The PDK used here is IHP SG13G2 with a modified .lib file: the timing, capacitance and power values were changed, while the .lef, .gds and wire RC files are unchanged. All results below are for the modified .lib, and differ from what the original PDK gives.

[src/rtl/irq_pkg.sv]
// Shared constants for the interrupt controller: register map, PRIO layout
// and the NMI pulse counter sizing.
package irq_pkg;

    localparam logic [1:0] REG_STATUS = 2'd0;
    localparam logic [1:0] REG_MASK   = 2'd1;
    localparam logic [1:0] REG_EDGE   = 2'd2;
    localparam logic [1:0] REG_PRIO   = 2'd3;

    // PRIO register layout: valid flag on top, source index in the low bits
    localparam int PRIO_VLD_BIT = 7;
    localparam int PRIO_IDX_W   = 3;

    // Counter must be able to hold the pulse length itself
    function automatic int nmi_cnt_w(input int pulse);
        return $clog2(pulse + 1);
    endfunction

endpackage

[src/rtl/irq_sync_edge.sv]
// Two-flop synchroniser for one asynchronous input, plus a history flop so
// the rising edge of the synchronised level can be detected.
module irq_sync_edge (
    input  logic ph1,
    input  logic reset,
    input  logic d,
    output logic level,
    output logic rise
);

    logic s1_q, s1_d;
    logic s2_q, s2_d;
    logic prev_q, prev_d;

    // Shift the raw input through the synchroniser and history stages
    always_comb begin
        s1_d   = d;
        s2_d   = s1_q;
        prev_d = s2_q;
    end

    // Synchroniser and history registers, cleared by reset
    always_ff @(posedge ph1) begin
        if (reset) begin
            s1_q   <= 1'b0;
            s2_q   <= 1'b0;
            prev_q <= 1'b0;
        end else begin
            s1_q   <= s1_d;
            s2_q   <= s2_d;
            prev_q <= prev_d;
        end
    end

    assign level = s2_q;
    assign rise  = s2_q & ~prev_q;

endmodule

[src/rtl/irq_ctrl.sv]
// Memory-mapped interrupt controller: synchronises NSRC maskable sources and
// one NMI source, latches/masks/prioritises them, and drives the CPU's
// active-low irqb (level) and nmib (fixed-length pulse) inputs.
module irq_ctrl
    import irq_pkg::*;
#(
    parameter int         NSRC       = 8,
    parameter int         NMI_PULSE  = 4,
    parameter logic [7:0] RESET_MASK = 8'h00
) (
    input  logic            ph1,
    input  logic            reset,
    input  logic            sel,
    input  logic            we,
    input  logic [1:0]      reg_addr,
    input  logic [7:0]      wdata,
    output logic [7:0]      rdata,
    input  logic [NSRC-1:0] src,
    input  logic            nmi_src,
    output logic            irqb,
    output logic            nmib
);

    localparam int               CNT_W    = nmi_cnt_w(NMI_PULSE);
    localparam logic [CNT_W-1:0] CNT_LOAD = CNT_W'(NMI_PULSE);
    localparam logic [CNT_W-1:0] CNT_ONE  = CNT_W'(1);

    logic [NSRC-1:0]  src_level, src_rise;
    logic             nmi_level, nmi_rise;

    logic [NSRC-1:0]  status_q, status_d;
    logic [NSRC-1:0]  mask_q, mask_d;
    logic [NSRC-1:0]  edge_sel_q, edge_sel_d;
    logic [7:0]       rdata_q, rdata_d;
    logic             irqb_q, irqb_d;
    logic             nmib_q, nmib_d;
    logic [CNT_W-1:0] cnt_q, cnt_d;

    logic [NSRC-1:0]  enabled;
    logic [NSRC-1:0]  w1c;
    logic [7:0]       prio;
    logic             wr, rd;

    for (genvar g = 0; g < NSRC; g++) begin : g_src
        irq_sync_edge u_sync (
            .ph1   (ph1),
            .reset (reset),
            .d     (src[g]),
            .level (src_level[g]),
            .rise  (src_rise[g])
        );
    end

    irq_sync_edge u_nmi_sync (
        .ph1   (ph1),
        .reset (reset),
        .d     (nmi_src),
        .level (nmi_level),
        .rise  (nmi_rise)
    );

    // Priority encoder: lowest-index enabled pending source wins
    always_comb begin
        enabled = status_q & mask_q;
        prio    = 8'h00;
        for (int i = NSRC - 1; i >= 0; i--) begin
            if (enabled[i]) prio[PRIO_IDX_W-1:0] = 3'(i);
        end
        prio[PRIO_VLD_BIT] = |enabled;
    end

    // Register file, pending update, read mux and output drive
    always_comb begin
        wr = sel & we;
        rd = sel & ~we;

        w1c        = (wr && reg_addr == REG_STATUS) ? wdata[NSRC-1:0] : '0;
        mask_d     = (wr && reg_addr == REG_MASK)   ? wdata[NSRC-1:0] : mask_q;
        edge_sel_d = (wr && reg_addr == REG_EDGE)   ? wdata[NSRC-1:0] : edge_sel_q;

        // Edge bits latch until cleared (a new edge beats a same-cycle clear);
        // level bits simply track the synchronised input.
        for (int i = 0; i < NSRC; i++) begin
            status_d[i] = edge_sel_q[i] ? (src_rise[i] | (status_q[i] & ~w1c[i]))
                                        : src_level[i];
        end

        // Reads sample the pre-update register contents
        rdata_d = rdata_q;
        if (rd) begin
            case (reg_addr)
                REG_STATUS: rdata_d = 8'(status_q);
                REG_MASK:   rdata_d = 8'(mask_q);
                REG_EDGE:   rdata_d = 8'(edge_sel_q);
                default:    rdata_d = prio;
            endcase
        end

        irqb_d = ~|enabled;

        // A new NMI edge reloads the counter, stretching rather than doubling
        // the pulse; a rise always coincides with a high level.
        cnt_d = cnt_q;
        if (nmi_rise && nmi_level) begin
            cnt_d = CNT_LOAD;
        end else if (cnt_q != '0) begin
            cnt_d = cnt_q - CNT_ONE;
        end
        nmib_d = (cnt_q == '0);
    end

    // State registers with synchronous reset
    always_ff @(posedge ph1) begin
        if (reset) begin
            status_q   <= '0;
            mask_q     <= RESET_MASK[NSRC-1:0];
            edge_sel_q <= '1;
            rdata_q    <= 8'h00;
            irqb_q     <= 1'b1;
            nmib_q     <= 1'b1;
            cnt_q      <= '0;
        end else begin
            status_q   <= status_d;
            mask_q     <= mask_d;
            edge_sel_q <= edge_sel_d;
            rdata_q    <= rdata_d;
            irqb_q     <= irqb_d;
            nmib_q     <= nmib_d;
            cnt_q      <= cnt_d;
        end
    end

    assign rdata = rdata_q;
    assign irqb  = irqb_q;
    assign nmib  = nmib_q;

endmodule

[config.mk]
export PLATFORM = ihp-sg13g2
export DESIGN_NAME = irq_ctrl
export DESIGN_NICKNAME = d
export VERILOG_FILES = /design/src/rtl/irq_pkg.sv /design/src/rtl/irq_sync_edge.sv /design/src/rtl/irq_ctrl.sv
export SDC_FILE = /design/constraint.sdc
export NUM_CORES = 1
export LEC_CHECK = 0
export ABC_AREA = 1
export BUFFER_PORTS_ARGS = -buffer_cell sg13g2_buf_2
export CAP_MARGIN = 20
export CORE_MARGIN = 22
export CORE_UTILIZATION = 52
export DETAILED_ROUTE_END_ITERATION = 10
export LIB_FILES = /design/modified/sg13g2_stdcell_typ_1p20V_25C.lib
export PLACE_DENSITY = 0.79
export SYNTH_ARGS = -nofsm -noshare
export SYNTH_HDL_FRONTEND = slang
export SYNTH_SLANG_ARGS = --single-unit
[constraint.sdc]
create_clock -name ph1 -period 1.1 [get_ports ph1]
set_clock_uncertainty 0.15 [all_clocks]
set_input_delay 0 -clock ph1 [delete_from_list [all_inputs] [get_ports ph1]]
set_output_delay 0 -clock ph1 [all_outputs]
set_load 0.01 [all_outputs]
[ihp-sg13g2_excerpts/config.mk]
# Excerpt of ihp-sg13g2/config.mk
# A value set with ?= is a default, which the design's own settings replace.
export DONT_USE_CELLS += \
sg13g2_lgcp_1 \
sg13g2_sighold \
sg13g2_slgcp_1 \
sg13g2_dfrbp_2
export MIN_ROUTING_LAYER    ?= Metal2
export MAX_ROUTING_LAYER    ?= Metal5
[ihp-sg13g2_excerpts/tech.lef]
# Excerpt of ihp-sg13g2/lef/sg13g2_tech.lef
LAYER Metal1
  TYPE ROUTING ;
  DIRECTION HORIZONTAL ;
  PITCH 0.42 ;
  WIDTH 0.16 ;
END Metal1
LAYER Metal2
  TYPE ROUTING ;
  DIRECTION VERTICAL ;
  PITCH 0.48 ;
  WIDTH 0.20 ;
END Metal2
LAYER Metal3
  TYPE ROUTING ;
  DIRECTION HORIZONTAL ;
  PITCH 0.42 ;
  WIDTH 0.20 ;
END Metal3
LAYER Metal4
  TYPE ROUTING ;
  DIRECTION VERTICAL ;
  PITCH 0.48 ;
  WIDTH 0.20 ;
END Metal4
LAYER Metal5
  TYPE ROUTING ;
  DIRECTION HORIZONTAL ;
  PITCH 0.42 ;
  WIDTH 0.20 ;
END Metal5
# Excerpt of ihp-sg13g2/lef/sg13g2_stdcell.lef
SITE CoreSite
  CLASS CORE ;
  SIZE 0.48 BY 3.78 ;
END CoreSite
[ihp-sg13g2_excerpts/setRC.tcl]
# Excerpt of ihp-sg13g2/setRC.tcl
# kohm/um and pF/um, for estimates until the routed wires are extracted.
set_layer_rc -layer Metal2 -resistance 2.53519E-03 -capacitance 1.69121E-04
set_layer_rc -layer Metal3 -resistance 1.54329E-03 -capacitance 1.82832E-04
set_layer_rc -layer Metal4 -resistance 6.31424E-04 -capacitance 1.66454E-04
set_layer_rc -layer Metal5 -resistance 6.84051E-04 -capacitance 8.57431E-05
set_wire_rc -signal -resistance 2.07259E-03 -capacitance 1.73072E-04
set_wire_rc -clock -resistance 2.48603E-03 -capacitance 1.44812E-04
[ihp-sg13g2_excerpts/modified/cells.lib]
/* Modified .lib (not the original IHP SG13G2 values) */
/* An excerpt, not the whole library; the values are the modified ones that the flow read. It holds,
   for a selection of cell families, the type with the most instances after synthesis of the first
   run. It also covers part of the worst setup path after synthesis of the first run. Some of that
   path's arcs have their delay table, with only the index points near the path's slews and loads.
   Further tables are examples, with their first few index points only. Everything else is left out.
   */
/* /design/modified/sg13g2_stdcell_typ_1p20V_25C.lib (modified) */
library (sg13g2_stdcell_typ_1p20V_25C) {
  delay_model : table_lookup;
  capacitive_load_unit (1,pf);
  leakage_power_unit : "1pW";
  time_unit : "1ns";
  voltage_unit : "1V";
  nom_voltage : 1.2;
  power_lut_template (POWER_7x7ds1) {
    variable_1 : input_transition_time;
    variable_2 : total_output_net_capacitance;
  }
  lu_table_template (TIMING_DELAY_7x7ds1) {
    variable_1 : input_net_transition;
    variable_2 : total_output_net_capacitance;
  }
  power_lut_template (passive_POWER_7x1ds1) {
    variable_1 : input_transition_time;
  }
  cell (sg13g2_a21o_1) {
    area : 12.7008;
    cell_leakage_power : 120.305;
    pin (X) {
      direction : "output";
      function : "((A1*A2)+B1)";
      timing () {
        related_pin : "A1";
        timing_sense : positive_unate;
        timing_type : combinational;
        cell_rise (TIMING_DELAY_7x7ds1) {
          index_1 ("0.0186, 0.0966, 0.174");
          index_2 ("0.001, 0.0234, 0.039");
          values ( \
            "0.153461, 0.287774, 0.371399", \
            "0.221622, 0.356172, 0.439757", \
            "0.269927, 0.406611, 0.490261" \
          );
        }
      }
    }
    pin (A1) {
      direction : "input";
      capacitance : 0.00252735;
    }
    pin (A2) {
      direction : "input";
      capacitance : 0.00261083;
    }
    pin (B1) {
      direction : "input";
      capacitance : 0.00244742;
    }
  }
  cell (sg13g2_buf_2) {
    area : 9.072;
    cell_leakage_power : 203.33;
    pin (X) {
      direction : "output";
      function : "A";
      timing () {
        related_pin : "A";
        timing_sense : positive_unate;
        timing_type : combinational;
        cell_rise (TIMING_DELAY_7x7ds1) {
          index_1 ("0.0186, 0.0966, 0.174");
          index_2 ("0.001, 0.0468");
          values ( \
            "0.068964, 0.155228", \
            "0.115015, 0.202609", \
            "0.144812, 0.234228" \
          );
        }
      }
    }
    pin (A) {
      direction : "input";
      capacitance : 0.0028288;
    }
  }
  cell (sg13g2_dfrbpq_1) {
    area : 48.9888;
    cell_leakage_power : 515.621;
    pin (Q) {
      direction : "output";
      function : "IQ";
      timing () {
        related_pin : "CLK";
        timing_sense : non_unate;
        timing_type : rising_edge;
        cell_fall (TIMING_DELAY_7x7ds1) {
          index_1 ("0.0186, 0.0966");
          index_2 ("0.001, 0.0234, 0.039");
          values ( \
            "0.161999, 0.219574, 0.255918", \
            "0.201489, 0.259196, 0.295683" \
          );
        }
      }
    }
    pin (CLK) {
      direction : "input";
      capacitance : 0.00274198;
      internal_power () {
        rise_power (passive_POWER_7x1ds1) {
          index_1 ("0.0186, 0.0966, 0.174");
          values ( \
            "0.0113782, 0.0109803, 0.0110075" \
          );
        }
      }
    }
    pin (D) {
      direction : "input";
      capacitance : 0.00140542;
    }
    pin (RESET_B) {
      direction : "input";
      capacitance : 0.00503579;
    }
    ff (IQ,IQN) {
      clear : "RESET_B'";
      clocked_on : "CLK";
      next_state : "D";
    }
  }
  cell (sg13g2_inv_1) {
    area : 5.4432;
    cell_leakage_power : 49.7725;
    pin (Y) {
      direction : "output";
      function : "!(A)";
      timing () {
        related_pin : "A";
        timing_sense : negative_unate;
        timing_type : combinational;
        cell_fall (TIMING_DELAY_7x7ds1) {
          index_1 ("0.0186, 0.0966");
          index_2 ("0.001, 0.0234, 0.039");
          values ( \
            "0.0234629, 0.0851349, 0.125797", \
            "0.0468274, 0.139063, 0.183469" \
          );
        }
      }
      internal_power () {
        related_pin : "A";
        rise_power (POWER_7x7ds1) {
          index_1 ("0.0186, 0.0966, 0.174");
          index_2 ("0.001, 0.0234");
          values ( \
            "0.0018676, 0.00240161", \
            "0.00186704, 0.00210435", \
            "0.00209272, 0.00203583" \
          );
        }
      }
    }
    pin (A) {
      direction : "input";
      capacitance : 0.0030395;
    }
  }
  cell (sg13g2_nand2_1) {
    area : 7.2576;
    cell_leakage_power : 118.619;
    pin (Y) {
      direction : "output";
      function : "!(A*B)";
      timing () {
        related_pin : "A";
        timing_sense : negative_unate;
        timing_type : combinational;
        cell_rise (TIMING_DELAY_7x7ds1) {
          index_1 ("0.0966, 0.174");
          index_2 ("0.001, 0.0234, 0.039");
          values ( \
            "0.0541949, 0.160596, 0.216121", \
            "0.0671823, 0.202502, 0.264658" \
          );
        }
      }
      timing () {
        related_pin : "B";
        timing_sense : negative_unate;
        timing_type : combinational;
        cell_rise (TIMING_DELAY_7x7ds1) {
          index_1 ("0.0186, 0.0966, 0.174");
          index_2 ("0.001, 0.0234, 0.039");
          values ( \
            "0.0328341, 0.111894, 0.165585", \
            "0.0647734, 0.165507, 0.220736", \
            "0.081763, 0.208444, 0.269642" \
          );
        }
      }
      internal_power () {
        related_pin : "B";
        rise_power (POWER_7x7ds1) {
          index_1 ("0.0186, 0.0966, 0.174");
          index_2 ("0.001, 0.0234, 0.039");
          values ( \
            "0.00278132, 0.00299168, 0.00295649", \
            "0.0025638, 0.00279759, 0.002805", \
            "0.00272968, 0.00270966, 0.00276257" \
          );
        }
      }
    }
    pin (A) {
      direction : "input";
      capacitance : 0.00360741;
    }
    pin (B) {
      direction : "input";
      capacitance : 0.00372265;
    }
  }
  cell (sg13g2_nand3b_1) {
    area : 12.7008;
    pin (Y) {
      direction : "output";
      function : "!(!A_N*B*C)";
      timing () {
        related_pin : "B";
        timing_sense : negative_unate;
        timing_type : combinational;
        cell_fall (TIMING_DELAY_7x7ds1) {
          index_1 ("0.0186, 0.0966, 0.174, 0.3294");
          index_2 ("0.001, 0.0234");
          values ( \
            "0.0697271, 0.238601", \
            "0.100475, 0.280164", \
            "0.12154, 0.31873", \
            "0.150396, 0.385293" \
          );
        }
      }
    }
    pin (A_N) {
      direction : "input";
      capacitance : 0.0027782;
    }
    pin (B) {
      direction : "input";
      capacitance : 0.00371636;
    }
    pin (C) {
      direction : "input";
      capacitance : 0.0037373;
    }
  }
  cell (sg13g2_nor2_1) {
    area : 7.2576;
    pin (Y) {
      direction : "output";
      function : "!(A+B)";
      timing () {
        related_pin : "B";
        timing_sense : negative_unate;
        timing_type : combinational;
        cell_rise (TIMING_DELAY_7x7ds1) {
          index_1 ("0.0186, 0.0966");
          index_2 ("0.001, 0.0234, 0.039");
          values ( \
            "0.0637987, 0.302191, 0.464359", \
            "0.104973, 0.365738, 0.528086" \
          );
        }
      }
    }
    pin (A) {
      direction : "input";
      capacitance : 0.0026758;
    }
    pin (B) {
      direction : "input";
      capacitance : 0.00256877;
    }
  }
  cell (sg13g2_nor2_2) {
    area : 10.8864;
    cell_leakage_power : 177.471;
    pin (Y) {
      direction : "output";
      function : "!(A+B)";
    }
    pin (A) {
      direction : "input";
      capacitance : 0.00510692;
    }
    pin (B) {
      direction : "input";
      capacitance : 0.0049318;
    }
  }
  cell (sg13g2_o21ai_1) {
    area : 9.072;
    cell_leakage_power : 177.296;
    pin (Y) {
      direction : "output";
      function : "!((A1+A2)*B1)";
      timing () {
        related_pin : "A1";
        timing_sense : negative_unate;
        timing_type : combinational;
        cell_rise (TIMING_DELAY_7x7ds1) {
          index_1 ("0.0186, 0.0966");
          index_2 ("0.001, 0.0234");
          values ( \
            "0.090236, 0.301896", \
            "0.12872, 0.345643" \
          );
        }
      }
    }
    pin (A1) {
      direction : "input";
      capacitance : 0.00404586;
    }
    pin (A2) {
      direction : "input";
      capacitance : 0.00400872;
    }
    pin (B1) {
      direction : "input";
      capacitance : 0.00385156;
    }
  }
  cell (sg13g2_or3_1) {
    area : 12.7008;
    cell_leakage_power : 173.131;
    pin (X) {
      direction : "output";
      function : "(A+B+C)";
      timing () {
        related_pin : "A";
        timing_sense : positive_unate;
        timing_type : combinational;
        cell_rise (TIMING_DELAY_7x7ds1) {
          index_1 ("0.0186, 0.0966");
          index_2 ("0.001, 0.0234, 0.039");
          values ( \
            "0.0806955, 0.165246, 0.219884", \
            "0.131802, 0.216846, 0.271434" \
          );
        }
      }
    }
    pin (A) {
      direction : "input";
      capacitance : 0.00228292;
    }
    pin (B) {
      direction : "input";
      capacitance : 0.00222431;
    }
    pin (C) {
      direction : "input";
      capacitance : 0.00211471;
    }
  }
  cell (sg13g2_tiehi) {
    area : 7.2576;
    cell_leakage_power : 44.1302;
    pin (L_HI) {
      direction : "output";
      function : "1";
    }
  }
  cell (sg13g2_xnor2_1) {
    area : 14.5152;
    cell_leakage_power : 280.464;
    pin (Y) {
      direction : "output";
      function : "!(A^B)";
      timing () {
        related_pin : "A";
        timing_sense : non_unate;
        timing_type : combinational;
        cell_rise (TIMING_DELAY_7x7ds1) {
          index_1 ("0.0186, 0.0966");
          index_2 ("0.001, 0.0234, 0.039");
          values ( \
            "0.0805062, 0.275894, 0.408994", \
            "0.121268, 0.323503, 0.457141" \
          );
        }
      }
    }
    pin (A) {
      direction : "input";
      capacitance : 0.00725211;
    }
    pin (B) {
      direction : "input";
      capacitance : 0.00656392;
    }
  }
}
Results with the modified .lib:
[Word level (Yosys, flattened, before mapping)]
Cells that the tools add are included.
Word-level totals
  register bits after elaboration: 64
  bits of input ports: 23
  output and inout bits: 10
  logic and storage cells: 115
Cells by class
  mux-type cells: 20
  reductions and logical operators: 11
  bitwise logic cells: 46
  add/subtract/negate cells: 1
  equality and inequality tests: 2
Operator list (count)
  2-to-1 mux 3 bit: 10
  case mux 8 bit (3 select lines): 1
  bitwise AND 1 bit: 19
  inverter 1 bit: 18
  bitwise AND 8 bit: 1
  2-to-1 mux 1 bit: 8
  2-to-1 mux 8 bit: 1
  OR 1 bit: 8
  OR reduction 8 bit: 1
  logical AND 1 bit: 4
  logical NOT 3 bit: 1
  nonzero test 3 bit: 1
  subtractor 3 x 1 -> 3 bit (second input constant): 1
  == test 2 x 1 -> 1 bit (second input constant): 1
  == test 2 bit (second input constant): 1
  logical NOT 2 bit: 1
  nonzero test 2 bit: 1
  OR reduction 2 bit: 1
  logical NOT 1 bit: 1

[Logic depth before layout (Yosys ltp)]
Gate-level depths: netlist of the first run.
  depth after elaboration: 10
  gate-level depth with buffers: 12
  gate-level depth less buffers: 12

[Cells and area by module]
From an unflattened synthesis of the first run, not the netlist that was laid out.
Unflattened totals
  cell total of the unflattened synthesis: 384
  area total of the unflattened synthesis: 5751.6 µm²
By module, submodules not included
  irq_ctrl: times used 1, sequential area each 1812.6 µm², area each 3596.1 µm², cells an instance 258
  irq_sync_edge: times used 9, sequential area each 147.0 µm², area each 239.5 µm², cells an instance 14

[Worst setup path after synthesis of the first run]
Ideal clock, no wire load.
  path type: reg2reg
  start: register status_q[5]
  end: register rdata_q[7], in the netlist rdata[7]
  path buffers: 0
  period minus slack after synthesis: 1.210 ns
  data required time: 0.826 ns
  cell stages (with the launch flop): 9
  path slack: -0.110 ns
  setup time: 0.124 ns
  arrival: 0.936 ns
  path through: dfrbpq_1 > nand2_1 > nand2_1 > nor2_1 > nand3b_1 > nand2_1 > nand3b_1 > nand2b_1 > inv_1
Between the ends
  word-level cells in the longest chain between the ends: 3
Ends and longest elaborated chain
  from (decl): RTL line irq_ctrl.sv:31  | logic [NSRC-1:0] status_q, status_d;
  from (signal assigned): RTL line irq_ctrl.sv:123  | status_q <= status_d;
  bitwise AND 8 bit: RTL line irq_ctrl.sv:64  | enabled = status_q & mask_q;
  OR reduction 8 bit: RTL line irq_ctrl.sv:69  | prio[PRIO_VLD_BIT] = |enabled;
  case mux 8 bit (3 select lines): RTL line irq_ctrl.sv:91  | case (reg_addr)
  to (signal assigned): RTL line irq_ctrl.sv:126  | rdata_q <= rdata_d;
  to (decl): RTL line irq_ctrl.sv:34  | logic [7:0] rdata_q, rdata_d;
No other way between the ends.
A chain may end at the register's enable or synchronous reset.

[Final worst setup path of the first run]
  start: register status_q[6]
  end: register rdata_q[7], in the netlist rdata[7]
Same word-level chain as after synthesis.

[Cells and area after synthesis of the first run, for the excerpt's cell types]
Cells by type
  nand2_1: count 97, area of all instances 704.0 µm²
  inv_1: count 72, area of all instances 391.9 µm²
  dfrbpq_1: count 64, area of all instances 3135.3 µm²
  o21ai_1: count 39, area of all instances 353.8 µm²
  a21o_1: count 10, area of all instances 127.0 µm²
  buf_2: count 8, area of all instances 72.6 µm²
  nand3b_1: count 3, area of all instances 38.1 µm²
  nor2_2: count 3, area of all instances 32.7 µm²
  nor2_1: count 3, area of all instances 21.8 µm²
  xnor2_1: count 1, area of all instances 14.5 µm²
  or3_1: count 1, area of all instances 12.7 µm²
  tiehi: count 1, area of all instances 7.3 µm²
  other types (9): count 38, area of all instances 361.1 µm²
  total: count 340, area of all instances 5272.6 µm²

[Worst setup path after synthesis of the first run, arc by arc]
Ideal clock, no wire load.
Launch
  path type: reg2reg
  launch clock arrival: 0.0000 ns
Arc by arc
  dfrbpq_1: pins CLK->Q, edges rise->fall, input slew 0.0000 ns, load capacitance 0.0107 pF, arc delay 0.1776 ns
  nand2_1: pins B->Y, edges fall->rise, input slew 0.0445 ns, load capacitance 0.0077 pF, arc delay 0.0694 ns
  nand2_1: pins B->Y, edges rise->fall, input slew 0.0610 ns, load capacitance 0.0064 pF, arc delay 0.0901 ns
  nor2_1: pins B->Y, edges fall->rise, input slew 0.0686 ns, load capacitance 0.0067 pF, arc delay 0.1541 ns
  nand3b_1: pins B->Y, edges rise->fall, input slew 0.1462 ns, load capacitance 0.0071 pF, arc delay 0.1660 ns
  nand2_1: pins A->Y, edges fall->rise, input slew 0.1214 ns, load capacitance 0.0038 pF, arc delay 0.0731 ns
  nand3b_1: pins B->Y, edges rise->fall, input slew 0.0571 ns, load capacitance 0.0036 pF, arc delay 0.1054 ns
  nand2b_1: pins B->Y, edges fall->rise, input slew 0.0793 ns, load capacitance 0.0031 pF, arc delay 0.0667 ns
  inv_1: pins A->Y, edges rise->fall, input slew 0.0490 ns, load capacitance 0.0014 pF, arc delay 0.0339 ns
At the end point
  arrival: 0.9363 ns
  data required time: 0.8262 ns
  path slack: -0.1101 ns

Results with the modified .lib:
==> flow_metrics.py, run 1 <==
metrics = {
    "clocking": {
        "clock_latency_ps": 430,
        "clk_path_buf_depth": 2,
        "numCtsBuffers": 17,
        "cts_max_level": 4,
        "cts_tree": "built",
        "root_buffer": "buf_4",
        "cts.sinks": 64,
        "path_clk_slew_ps": 40,
    },
    "floorplanning": {
        "io_pins": 33,
        "die_y_um": 145,
        "die_x_um": 145,
        "rows": 26,
        "die_area_sq_um": 20900,
        "nWellTaps": 0,
        "core_area_sq_um": 9860,
        "start_util": 0.535,
    },
    "sta": {
        "worst_hold_slack_ps": 38.5,
        "worst_slack_ps": -142,
        "finalCritPeriodShare": 1.13,
        "max_freq_mhz": 805,
        "fin_setup_tns_ps": -1170,
        "slew_headroom": 0.891,
        "tightest_slew_ps": 273,
        "drv_fanout": 1,
        "setup_viol": 12,
        "hold_violations": 0,
        "slew_violations": 0,
        "min_period_ps": 1240,
        "rsz0062_at_grt": "true",
    },
    "detailed_routing": {
        "drt_wl_total_mm": 9.68,
        "viasPerCell": 4.84,
        "vias": 2610,
        "drc": 0,
        "first_pass_iters": 4,
        "wl_per_cell_um": 18.0,
        "drtIter0Drc": 183,
        "drtAntennaViolNets": 0,
    },
    "power_and_ir_drop": {
        "leakagePower_uw": 0.192,
        "netSwitchingPower_uw": 922,
        "p_per_area_nw_per_um2": 765,
        "peakVddDrop_mv": 9.25,
        "netSwitchingFraction": 0.161,
        "internal_power_uw": 4810,
        "pwr-share-comb": 0.072,
        "pwr-share-seq": 0.585,
        "power.share.clock": 0.344,
    },
    "setup_path": {
        "startpoint_type": "flip-flop",
        "slowest_delay_ps": 200,
        "path_buf_inv": 1,
        "arrival_ps": 1410,
        "critPathSlowestCell": "dfrbpq_2",
        "worstPathMaxFanout": 2,
        "critPathRequiredTime_ps": 1260,
        "worstSetupEndpointType": "flip-flop",
        "crit_type": "reg -> reg",
        "reg2reg_slack_ps": -140,
        "crit_family": "simple AND/OR/NAND/NOR gates",
        "crit_chain": "nand2_2 > nand2_2 > nor2_2 > nand3b_1 > nand2_1 > nand3b_1 > nand2b_1 > inv_1",
    },
    "synthesis": {
        "ys_ff_latch": 64,
        "ys.flop_type": "dfrbpq_1",
        "netlist_area_sq_um": 5270,
        "synth.distinct_cells": 21,
        "syn_inst": 340,
        "ys_seq_area_frac": 0.595,
        "synth_warnings": 1,
        "syn_area_per_cell_sq_um": 15.5,
    },
    "global_routing": {
        "first_global_vias": 2642,
        "grt_start_max_net_pins": 17,
        "antenna_found_initial": 0,
        "overflow": 0,
        "grt_use_total": 0.0662,
        "grt_pass1_wl_mm": 15.8,
    },
    "layout": {
        "instances_no_fill": 539,
        "diodes": 0,
        "fillerInstances": 397,
        "nets": 550,
        "syn2layout_area_growth_pct": 42.2,
        "drive_above_1_share": 0.174,
        "final-seq-area_sq_um": 3150,
        "multi_input_area_sq_um": 1670,
    },
    "place": {
        "place.gp.congestion": 0.517,
        "hpwl_mm": 6.90,
        "dp.cells": 476,
        "io_buffer_count": 32,
    },
    "hold_path": {
        "hp-class": "in -> reg",
    },
    "outcome": {
        "status": "complete, but fails checks",
        "violations": "max-fanout violations, negative setup slack",
    },
    "flow_run": {
        "cap_violations": 0,
    },
}
flip-flops by register name, summed over array words and instances, names as in the netlist, 3 cells and up:
register	cells
mask_q	8
g_src.u_sync.level	8
cnt_q	3
rdata	8
g_src.u_sync.s1_q	8
status_q	8
g_src.u_sync.prev_q	8
edge_sel_q	8
metrics by stage:
stage	cell area [sq um]	power, uW	util	setup WS, ps
6_report	7500	5740	0.760	-142
2_1_floorplan	5770	3570	-	-35.9
3_3_place_gp	6470	3710	0.656	-70.7
5_1_grt	7500	5910	0.760	-246
3_5_place_dp	6470	3720	0.656	-148
4_1_cts	7500	5760	0.761	-128
final cells by class:
cell class / instances / share of cell area
Sequential cell: 64 / 0.420
Multi-Input combinational cell: 192 / 0.223
Timing Repair Buffer: 113 / 0.172
Clock buffer: 31 / 0.0658
Tie cell: 64 / 0.0620
Inverter: 75 / 0.0566
synthesized netlist by cell type (2+ instances only):
library cell | instances | share of area
dfrbpq_1 | 64 | 0.59
inv_1 | 72 | 0.074
a21oi_1 | 8 | 0.014
buf_2 | 8 | 0.014
o21ai_1 | 39 | 0.067
nor2_2 | 3 | 0.0062
inv_4 | 2 | 0.0041
nor2_1 | 3 | 0.0041
nand4_1 | 3 | 0.0062
nand2b_1 | 3 | 0.0052
nand3b_1 | 3 | 0.0072
nand2_1 | 97 | 0.13
nand3_1 | 18 | 0.031
a21o_1 | 10 | 0.024
logic make-up (layout without fill, tap and decap cells):
kind of cell	after synthesis	count (layout)	share of synthesized area
and+or+nand+nor	134	134	0.203
buffers and inverters	83	219	0.0936
other	1	64	0.00138
AOI/OAI and AO/OA	57	57	0.105
DFF	64	64	0.595
xor gates and xnor gates	1	1	0.00275
worst register-to-register path, stage by stage, from the launching register on:
cell and delay, ps:
dfrbpq_2 200, nand2_2 60, nand2_2 90, nor2_2 150, nand3b_1 180, nand2_1 80, nand3b_1 110, nand2b_1 70
inv_1 40
path summary, 6_finish.rpt:
check	start	endpoint	depth (start not counted)
setup / recovery	status_q[6]$_SDFF_PP0_	rdata[7]$_SDFFE_PP0P_	8
setup reg to reg	status_q[6]$_SDFF_PP0_	rdata[7]$_SDFFE_PP0P_	8
hold / removal	we	rdata[4]$_SDFFE_PP0P_	7
hold reg to reg	g_src[3].u_sync.s1_q$_SDFF_PP0_	g_src[3].u_sync.level$_SDFF_PP0_	2
routing by layer:
metal | global-route usage | up-vias | routed length [um]
Metal5 | 0 | - | 0
Metal3 | 0.0932 | 78 | 3730
Metal1 | - | 1421 | -
Metal2 | 0.179 | 1111 | 5500
Metal4 | 0.00394 | 0 | 456
power groups by stage:
| stage | combinational [uW] | clock (uW) | sequential, uW |
|---|---|---|---|
| 3_3_place_gp | 324 | 0 | 3390 |
| 3_5_place_dp | 331 | 0 | 3390 |
| 5_1_grt | 454 | 2100 | 3360 |
| 2_1_floorplan | 180 | 0 | 3390 |
| 6_report | 411 | 1970 | 3360 |
| 4_1_cts | 401 | 2000 | 3350 |
placed cells by master, fill, tap and decap left out, types with 9 or more instances in the layout:
cell / instances
nand2_1: 89
inv_1: 70
tiehi: 64
dfrbpq_1: 56
buf_1: 47
buf_2: 42
o21ai_1: 39
dlygate4sd3_1: 30
buf_8: 23
nand3_1: 18
a21o_1: 10
nand2_2: 9
timing repair:
action | CTS | global route
hold buffers | 32 | 4
setup buffers | 1 | 1
resized for setup | 6 | 4
pin swaps | 3 | 3
endpoints found under the hold margin | 50 | 14
endpoints found under the setup margin | 5 | 21
Power figures use the tool's default switching activity.
==> inputs of run 2 (changes only) <==
- CORE_UTILIZATION: 52 -> 60
- PLACE_DENSITY: 0.79 -> 0.86
- SKIP_CTS_REPAIR_TIMING: default -> 1
- clock period: 1.1 -> 1.5 ns (I/O delays scaled with it)
Results with the modified .lib:
==> run 2 against run 1 <==
The flow finishes with violations (negative hold slack, max-fanout violations). Non-clock buffer count shrank 42. Sequential share of layout area grew 3.9 points. First-iteration DRC count shrank 11%. Sequential cell count is the same. Critical path type is now in -> reg. Register-to-register slack gained 240 ps. Utilization grew 4.4 points. Worst hold slack lost 54 ps. Highest routed layer unchanged. Setup slack gained 240 ps. Sequential power shrank 27%. Final cell count shrank 10%.
==> flow_metrics.py, run 2 (synthesized netlist as in run 1, its figures left out) <==
metrics = {
    "layout": {
        "layout.cells.most_common": "nand2_1",
        "fillerInstances": 331,
        "fin_area_sq_um": 6830,
        "drive_above_1_share": 0.124,
        "final_cell_mix": "nand2_1 (97), inv_1 (72), dfrbpq_1 (64), tiehi (64), o21ai_1 (39)",
        "final-seq-area_sq_um": 3140,
        "nets": 508,
        "diodes": 0,
        "multi_input_area_sq_um": 1640,
        "syn2layout_area_growth_pct": 29.5,
    },
    "setup_path": {
        "startpoint_type": "input port",
        "worstSetupEndpointType": "flip-flop",
        "arrival_ps": 1550,
        "worstPathMaxFanout": 3,
        "crit_type": "in -> reg",
        "critPathRequiredTime_ps": 1650,
    },
    "sta": {
        "drv_fanout": 1,
        "max_freq_mhz": 713,
        "worst_hold_slack_ps": -15.3,
        "hold_violations": 1,
        "finalCritPeriodShare": 0.935,
        "worst_slack_ps": 97.9,
        "min_period_ps": 1400,
        "fin_setup_tns_ps": 0,
        "rsz0062_at_grt": "false",
        "setup_viol": 0,
        "slew_violations": 0,
        "slew_headroom": 0.851,
        "tightest_slew_ps": 373,
    },
    "detailed_routing": {
        "wl_per_cell_um": 19.6,
        "drc": 0,
        "drtIter0Drc": 162,
        "drtAntennaViolNets": 0,
        "first_pass_iters": 4,
        "drt_wl_total_mm": 9.45,
        "vias": 2425,
        "viasPerCell": 5.02,
    },
    "clocking": {
        "cts_max_level": 4,
        "clock_latency_ps": 430,
        "numCtsBuffers": 17,
        "path_clk_slew_ps": 40,
        "clk_path_buf_depth": 2,
        "cts_tree": "built",
        "root_buffer": "buf_4",
        "cts.sinks": 64,
    },
    "floorplanning": {
        "die_y_um": 138,
        "nWellTaps": 0,
        "io_pins": 33,
        "die_area_sq_um": 19000,
        "start_util": 0.621,
        "core_area_sq_um": 8490,
        "die_x_um": 138,
        "rows": 24,
    },
    "hold_path": {
        "hp-class": "in -> reg",
    },
    "outcome": {
        "status": "complete, but fails checks",
        "violations": "negative hold slack, max-fanout violations",
    },
    "place": {
        "placed_area_sq_um": 6070,
        "dp_slack_ps": 162,
        "place.gp.congestion": 0.514,
        "io_buffer_count": 32,
        "hpwl_mm": 6.58,
    },
    "power_and_ir_drop": {
        "p_per_area_nw_per_um2": 585,
        "leakagePower_uw": 0.145,
        "peakVddDrop_mv": 31.2,
    },
    "global_routing": {
        "grt_pass1_wl_mm": 13.6,
        "antenna_found_initial": 0,
        "first_global_vias": 2279,
        "grt_use_total": 0.0644,
        "overflow": 0,
        "grt_start_max_net_pins": 17,
    },
    "flow_run": {
        "cap_violations": 0,
    },
}
==> run 2: worst max-delay path, cell delays in order <==
cell and delay (ps):
dlygate4sd3_1 430, buf_2 100, nand2_1 170, nor2_2 180, dlygate4sd3_1 510, nand2_1 80, nand3_1 70
==> run 2: metrics by stage <==
| step | utilization | cells | total power [uW] |
|---|---|---|---|
| global route | 0.804 | 483 | 4110 |
| CTS | 0.761 | 460 | 3970 |
| floorplan | - | 403 | 2620 |
| global placement | 0.715 | 443 | 2680 |
| finish | 0.804 | 483 | 4000 |
| detailed placement | 0.715 | 443 | 2690 |
==> run 2: path summary, 6_finish.rpt <==
path	start	end	slack [ps]	depth (start not counted)
hold reg to reg	g_src[1].u_sync.s1_q$_SDFF_PP0_	g_src[1].u_sync.level$_SDFF_PP0_	140	2
hold / removal	we	rdata[4]$_SDFFE_PP0P_	-20	7
setup / recovery	sel	edge_sel_q[0]$_SDFFE_PP1P_	100	7
setup reg to reg	status_q[6]$_SDFF_PP0_	rdata[7]$_SDFFE_PP0P_	100	8
==> run 2: cell type report <==
cell class / count / area share
clock buffers: 17 / 0.0574
inverters: 75 / 0.0617
multi-input cells: 192 / 0.240
flip-flops and latches: 64 / 0.459
tie cells: 64 / 0.0680
repair buffers: 71 / 0.114
==> run 2: power breakdown <==
group / switching (uW) / internal [uW]
combinational: 135 / 113
sequential: 30.9 / 2430
clock: 451 / 836
==> run 2: layer usage <==
metal	track usage	routed length, um
Metal3	0.0880	3530
Metal5	0	0
Metal2	0.182	5520
Metal4	0	410
